==> config.mk <==
export PLATFORM = asap7
export DESIGN_NAME = regfile_wb_queue
export DESIGN_NICKNAME = d
export VERILOG_FILES = /design/src/rtl/regfile_wb_queue.sv
export SDC_FILE = /design/constraint.sdc
export NUM_CORES = 1
export LEC_CHECK = 0
export BUFFER_PORTS_ARGS = -buffer_cell BUFx4_ASAP7_75t_R
export CAP_MARGIN = 20
export CORE_MARGIN = 1.5
export CORE_UTILIZATION = 64
export CORNER = TC
export CTS_CLUSTER_SIZE = 30
export DETAILED_ROUTE_END_ITERATION = 12
export PLACE_DENSITY = 0.86
export SLEW_MARGIN = 20
export SYNTH_ARGS = -nofsm -noshare
export SYNTH_HDL_FRONTEND = slang
export SYNTH_SLANG_ARGS = --single-unit
==> constraint.sdc <==
# times in ps, capacitances in fF
create_clock -name clk -period 1110 [get_ports clk]
set_clock_uncertainty 5 [all_clocks]
set_input_delay 55.5 -clock clk [delete_from_list [all_inputs] [get_ports clk]]
set_output_delay 55.5 -clock clk [all_outputs]
set_load 1 [all_outputs]
==> src/rtl/regfile_wb_queue.sv <==
// Register-file writeback arbiter.
// Port A writes ALU results one cycle after the request and has no
// backpressure. Port B drains a small in-order queue of LSU load results.
// An ALU write to a register kills any older queued LSU write to that same
// register, because the ALU result is younger. chk_hit_o reports whether a
// register still has a live queued write.
//
// Ports:
//   clk, rst                              clock; asynchronous active-high reset
//   alu_valid_i/alu_addr_i/alu_data_i     ALU writeback request
//   lsu_valid_i/lsu_addr_i/lsu_data_i     LSU writeback request
//   lsu_ready_o                           queue has room; depends on state only
//   hold_i                                stalls draining of the queue
//   chk_addr_i/chk_hit_o                  hazard query against live entries
//   we_a_o/waddr_a_o/wdata_a_o            register-file write port A (ALU)
//   we_b_o/waddr_b_o/wdata_b_o            register-file write port B (LSU)
//   count_o                               occupied entries, live or dead
module regfile_wb_queue #(
  parameter int DEPTH = 4
) (
  input  logic                     clk,
  input  logic                     rst,
  input  logic                     alu_valid_i,
  input  logic [4:0]               alu_addr_i,
  input  logic [31:0]              alu_data_i,
  input  logic                     lsu_valid_i,
  output logic                     lsu_ready_o,
  input  logic [4:0]               lsu_addr_i,
  input  logic [31:0]              lsu_data_i,
  input  logic                     hold_i,
  input  logic [4:0]               chk_addr_i,
  output logic                     chk_hit_o,
  output logic                     we_a_o,
  output logic [4:0]               waddr_a_o,
  output logic [31:0]              wdata_a_o,
  output logic                     we_b_o,
  output logic [4:0]               waddr_b_o,
  output logic [31:0]              wdata_b_o,
  output logic [$clog2(DEPTH):0]   count_o
);

  localparam int AW = $clog2(DEPTH);
  localparam logic [AW:0] FULL = DEPTH[AW:0];

  logic [4:0]       q_addr [DEPTH];
  logic [31:0]      q_data [DEPTH];
  logic [DEPTH-1:0] live_q;
  logic [DEPTH-1:0] live_d;
  logic [DEPTH-1:0] kill_vec;
  logic [AW-1:0]    head_q;
  logic [AW-1:0]    tail_q;
  logic [AW:0]      count_q;

  logic alu_wr;
  logic push_st;
  logic pop;
  logic head_live;
  logic hit;

  assign alu_wr      = alu_valid_i && (alu_addr_i != '0);
  assign lsu_ready_o = (count_q < FULL);
  // An address-0 request still completes its handshake but stores nothing.
  assign push_st     = lsu_valid_i && lsu_ready_o && (lsu_addr_i != '0);
  assign pop         = !hold_i && (count_q != '0);
  assign count_o     = count_q;

  // Kills apply only to entries already stored, never to this cycle's push.
  always_comb begin
    kill_vec = '0;
    for (int unsigned i = 0; i < DEPTH; i++) begin
      kill_vec[i] = alu_wr && live_q[i] && (q_addr[i] == alu_addr_i);
    end
  end

  // The head being popped is also subject to this cycle's kill.
  assign head_live = live_q[head_q] && !kill_vec[head_q];

  // Kill first, then retire the head, then mark the new tail live. Push and
  // pop never share a slot: head==tail only when empty or full.
  always_comb begin
    live_d = live_q & ~kill_vec;
    if (pop)     live_d[head_q] = 1'b0;
    if (push_st) live_d[tail_q] = 1'b1;
  end

  always_comb begin
    hit = 1'b0;
    for (int unsigned i = 0; i < DEPTH; i++) begin
      if (live_q[i] && (q_addr[i] == chk_addr_i)) hit = 1'b1;
    end
    chk_hit_o = hit && (chk_addr_i != '0);
  end

  always_ff @(posedge clk or posedge rst) begin
    if (rst) begin
      we_a_o    <= 1'b0;
      waddr_a_o <= '0;
      wdata_a_o <= '0;
      we_b_o    <= 1'b0;
      waddr_b_o <= '0;
      wdata_b_o <= '0;
      head_q    <= '0;
      tail_q    <= '0;
      count_q   <= '0;
      live_q    <= '0;
      for (int unsigned i = 0; i < DEPTH; i++) begin
        q_addr[i] <= '0;
        q_data[i] <= '0;
      end
    end else begin
      we_a_o <= alu_wr;
      if (alu_wr) begin
        waddr_a_o <= alu_addr_i;
        wdata_a_o <= alu_data_i;
      end

      if (pop) begin
        we_b_o <= head_live;
        if (head_live) begin
          waddr_b_o <= q_addr[head_q];
          wdata_b_o <= q_data[head_q];
        end
        head_q <= head_q + AW'(1);
      end else begin
        we_b_o <= 1'b0;
      end

      if (push_st) begin
        q_addr[tail_q] <= lsu_addr_i;
        q_data[tail_q] <= lsu_data_i;
        tail_q         <= tail_q + AW'(1);
      end

      live_q <= live_d;

      case ({push_st, pop})
        2'b10:   count_q <= count_q + (AW+1)'(1);
        2'b01:   count_q <= count_q - (AW+1)'(1);
        default: count_q <= count_q;
      endcase
    end
  end

endmodule

==> results.py <==
metrics = {
    "setup_path": {
        "cp_max_fo": 119,
        "r2r-end": "wdata_b_o[9]",
        "slowest_stage": "OR4x2",
        "endpoint_kind": "register",
        "path_common_cell": "BUFx6f",
        "worstSetupStartpointType": "register",
        "reg2reg_depth": 6,
        "r2r-start": "head_q[0]",
        "cp.required_ps": 1182,
        "r2r_setup_slack_ps": 593,
        "max_stage_delay_ps": 101,
        "worst_ep_arrival_time_ps": 589,
        "path_cells": "BUFx6f, AOI211x1, OR4x2, NAND2x1, BUFx6f, OA21x2",
        "worstSetupPathType": "register to register",
    },
    "synthesis": {
        "syn-cell-area_um2": 176,
        "yosys_warnings": 1,
        "async_flop_share_pct": 100,
        "ys_seq_area_share_pct": 50.6,
        "synth_area_leaders": "DFFASRHQNx1 51%, OA21x2 13%, NAND2x1 9.5%",
        "synth.most_common_cell": "DFFASRHQNx1",
        "yosys.area.top_type": "DFFASRHQNx1",
        "synth_cell_types": 32,
        "synth_ff_type": "DFFASRHQNx1",
        "syn_inst": 1188,
        "synthTopCellsByCount": "235 x DFFASRHQNx1, 223 x OA21x2, 191 x NAND2x1",
        "synth_top_area_share_pct": 50.6,
        "avgSynthCellArea_um2": 0.148,
        "synth-seq-cells": 235,
    },
    "cts": {
        "cts_made_buffers": 28,
        "clock_latency_ps": 100,
        "cts_buffer_depth": 3,
        "cts_setup_buffers": 0,
        "cts.sinks": 235,
        "root_buffer": "BUFx4",
        "cts_tree": "done",
        "ctsHoldBuffers": 132,
        "h-tree-depth": 1,
        "cts-resized-gates": 0,
        "path_clk_slew_ps": 16,
    },
    "sta": {
        "holdWs_ps": -0.786,
        "rsz0062_at_grt": "false",
        "hold_viol": 1,
        "fmax_mhz": 1940,
        "setup_tns_ps": 0,
        "min_period_ps": 517,
        "max_slew.worst_pin.slew_ps": 265,
        "slew_headroom_pct": 17.2,
        "timing.final.crit_share_pct": 46.5,
        "report.final.setup_viol": 0,
        "drv_slew": 0,
    },
    "grt": {
        "use_m4_pct": 2.33,
        "grt_pass1_wl_um": 5970,
        "first_global_vias": 11800,
        "overflow": 0,
        "grt.busiest_layer": "M2",
        "grt_max_degree": 120,
        "grt.m2_usage_pct": 26.9,
        "use_m3_pct": 24.5,
        "track_usage_pct": 11.5,
    },
    "place": {
        "gp_congestion": 0.554,
        "place_hpwl_um": 2350,
        "numPortBuffers": 164,
    },
    "floorplanning": {
        "start_util_pct": 65.8,
        "die_x_um": 19.6,
        "die_area_um2": 384,
        "core.rowCount": 60,
        "pin_count": 165,
        "core_area_um2": 268,
        "die_y_um": 19.6,
    },
    "hold_path": {
        "hold_class": "input port to async pin",
    },
    "power_and_ir_drop": {
        "p_sw_uw": 456,
        "p_int_uw": 903,
        "power_per_cell_area_nw_per_um2": 6160,
        "clockPowerShare_pct": 16.4,
        "combPwrFrac_pct": 47.5,
        "p_leak_uw": 0.154,
        "ir_worst_vdd_mv": 3.77,
        "p_seq_share_pct": 36.0,
        "sw_frac_of_total_pct": 33.5,
    },
    "layout": {
        "num_antenna_cells": 0,
        "nets": 1780,
        "multi_input_area_um2": 74.4,
        "filler_cell_count": 1145,
        "regArea_um2": 89.1,
        "drive_above_1_share_pct": 42.9,
        "area_delta_synth_final_pct": 25.3,
    },
    "routing": {
        "drc": 0,
        "routed_wl_um": 3770,
        "drt-wirelength-per-cell_um": 2.05,
        "drtAntennaViolNets": 0,
        "vias": 12800,
        "drt-initial-drc-count": 247,
        "via_per_inst": 6.97,
        "dr.pass1.iters": 4,
    },
    "status": {
        "status": "complete, but fails checks",
        "violations": "hold timing",
    },
    "job": {
        "max-cap-violations": 0,
    },
}
cell usage in the layout, fill, tap and decap left out, types with 6 or more instances in the layout:
| cell | n |
|---|---|
| INVx1 | 125 |
| BUFx3 | 11 |
| TIEHIx1 | 235 |
| NAND2x1 | 191 |
| OAI21x1 | 38 |
| OA21x2 | 223 |
| AO21x1 | 114 |
| OA211x2 | 41 |
| BUFx4 | 167 |
| AND3x1 | 6 |
| BUFx8 | 38 |
| DFFASRHQNx1 | 235 |
| OR2x2 | 38 |
| AND2x2 | 6 |
| XNOR2x2 | 13 |
| OR3x1 | 8 |
| AND4x1 | 9 |
| XOR2x2 | 28 |
| BUFx2 | 157 |
layer usage:
| layer | wire length, um | share of wire, % |
|---|---|---|
| M4 | 454 | 12 |
| M3 | 1940 | 51 |
| M7 | 0 | 0 |
| M6 | 0 | 0 |
| M2 | 1210 | 32 |
| M5 | 165 | 4.4 |
sequential cells by signal, summed over array words and instances (netlist names):
signal     flops
we_b_o         1
head_q         2
live_q         4
waddr_b_o      5
tail_q         2
we_a_o         1
waddr_a_o      5
wdata_a_o     32
q_addr        20
count_o        3
q_data       128
wdata_b_o     32
cells by family after synthesis:
kind of cell,after synthesis,share of synthesized area (%)
AO/OA/AOI/OAI,429,24.9
XOR/XNOR,42,3.83
buffers and inverters,213,7.13
flip-flops,235,50.6
other,1,0.0248
AND/OR/NAND/NOR,268,13.5
metrics by stage:
stage	instance area (um2)	util, %	std cells	power (uW)	setup WS [ps]
after floorplan	186	-	1422	1040	402
after global placement	201	75.0	1632	1110	518
after detailed placement	201	75.1	1634	1130	591
after CTS	219	81.7	1817	1360	605
after global routing	221	82.4	1837	1400	584
final	221	82.4	1837	1360	593
power groups by stage:
stage	Clock (uW)	Combinational, uW	Sequential, uW
after floorplan	0	553	487
after global placement	0	623	492
after detailed placement	0	632	494
after CTS	224	643	489
after global routing	232	676	495
final	224	647	490
critical path: cells and delay by family (launching register included):
family                 cells  cell delay [ps]
AND/OR/NAND/NOR            2              186
buffers and inverters      2              104
flip-flops                 1               67
AO/OA/AOI/OAI              2               63
cell type report:
type	count	share of cell area, %
tie	235	4.66
timing repair buffer	330	13.4
tap	120	1.59
sequential	235	40.4
multi-input combinational	739	33.7
inverter	127	2.54
clock buffer	51	3.66
worst max-delay path by stage:
| stage | start | slack [ps] | endpoint | depth (start not counted) |
|---|---|---|---|---|
| global placement | alu_addr_i[0] | 518 | wdata_b_o[22] | 7 |
| finish | head_q[0] | 593 | wdata_b_o[9] | 6 |
| global route | head_q[0] | 584 | wdata_b_o[9] | 7 |
| detailed placement | alu_addr_i[0] | 591 | wdata_b_o[11] | 8 |
| floorplan | rst | 402 | count_o[0] | 1 |
| CTS | head_q[0] | 605 | wdata_b_o[9] | 7 |
Power figures use the tool's default switching activity.
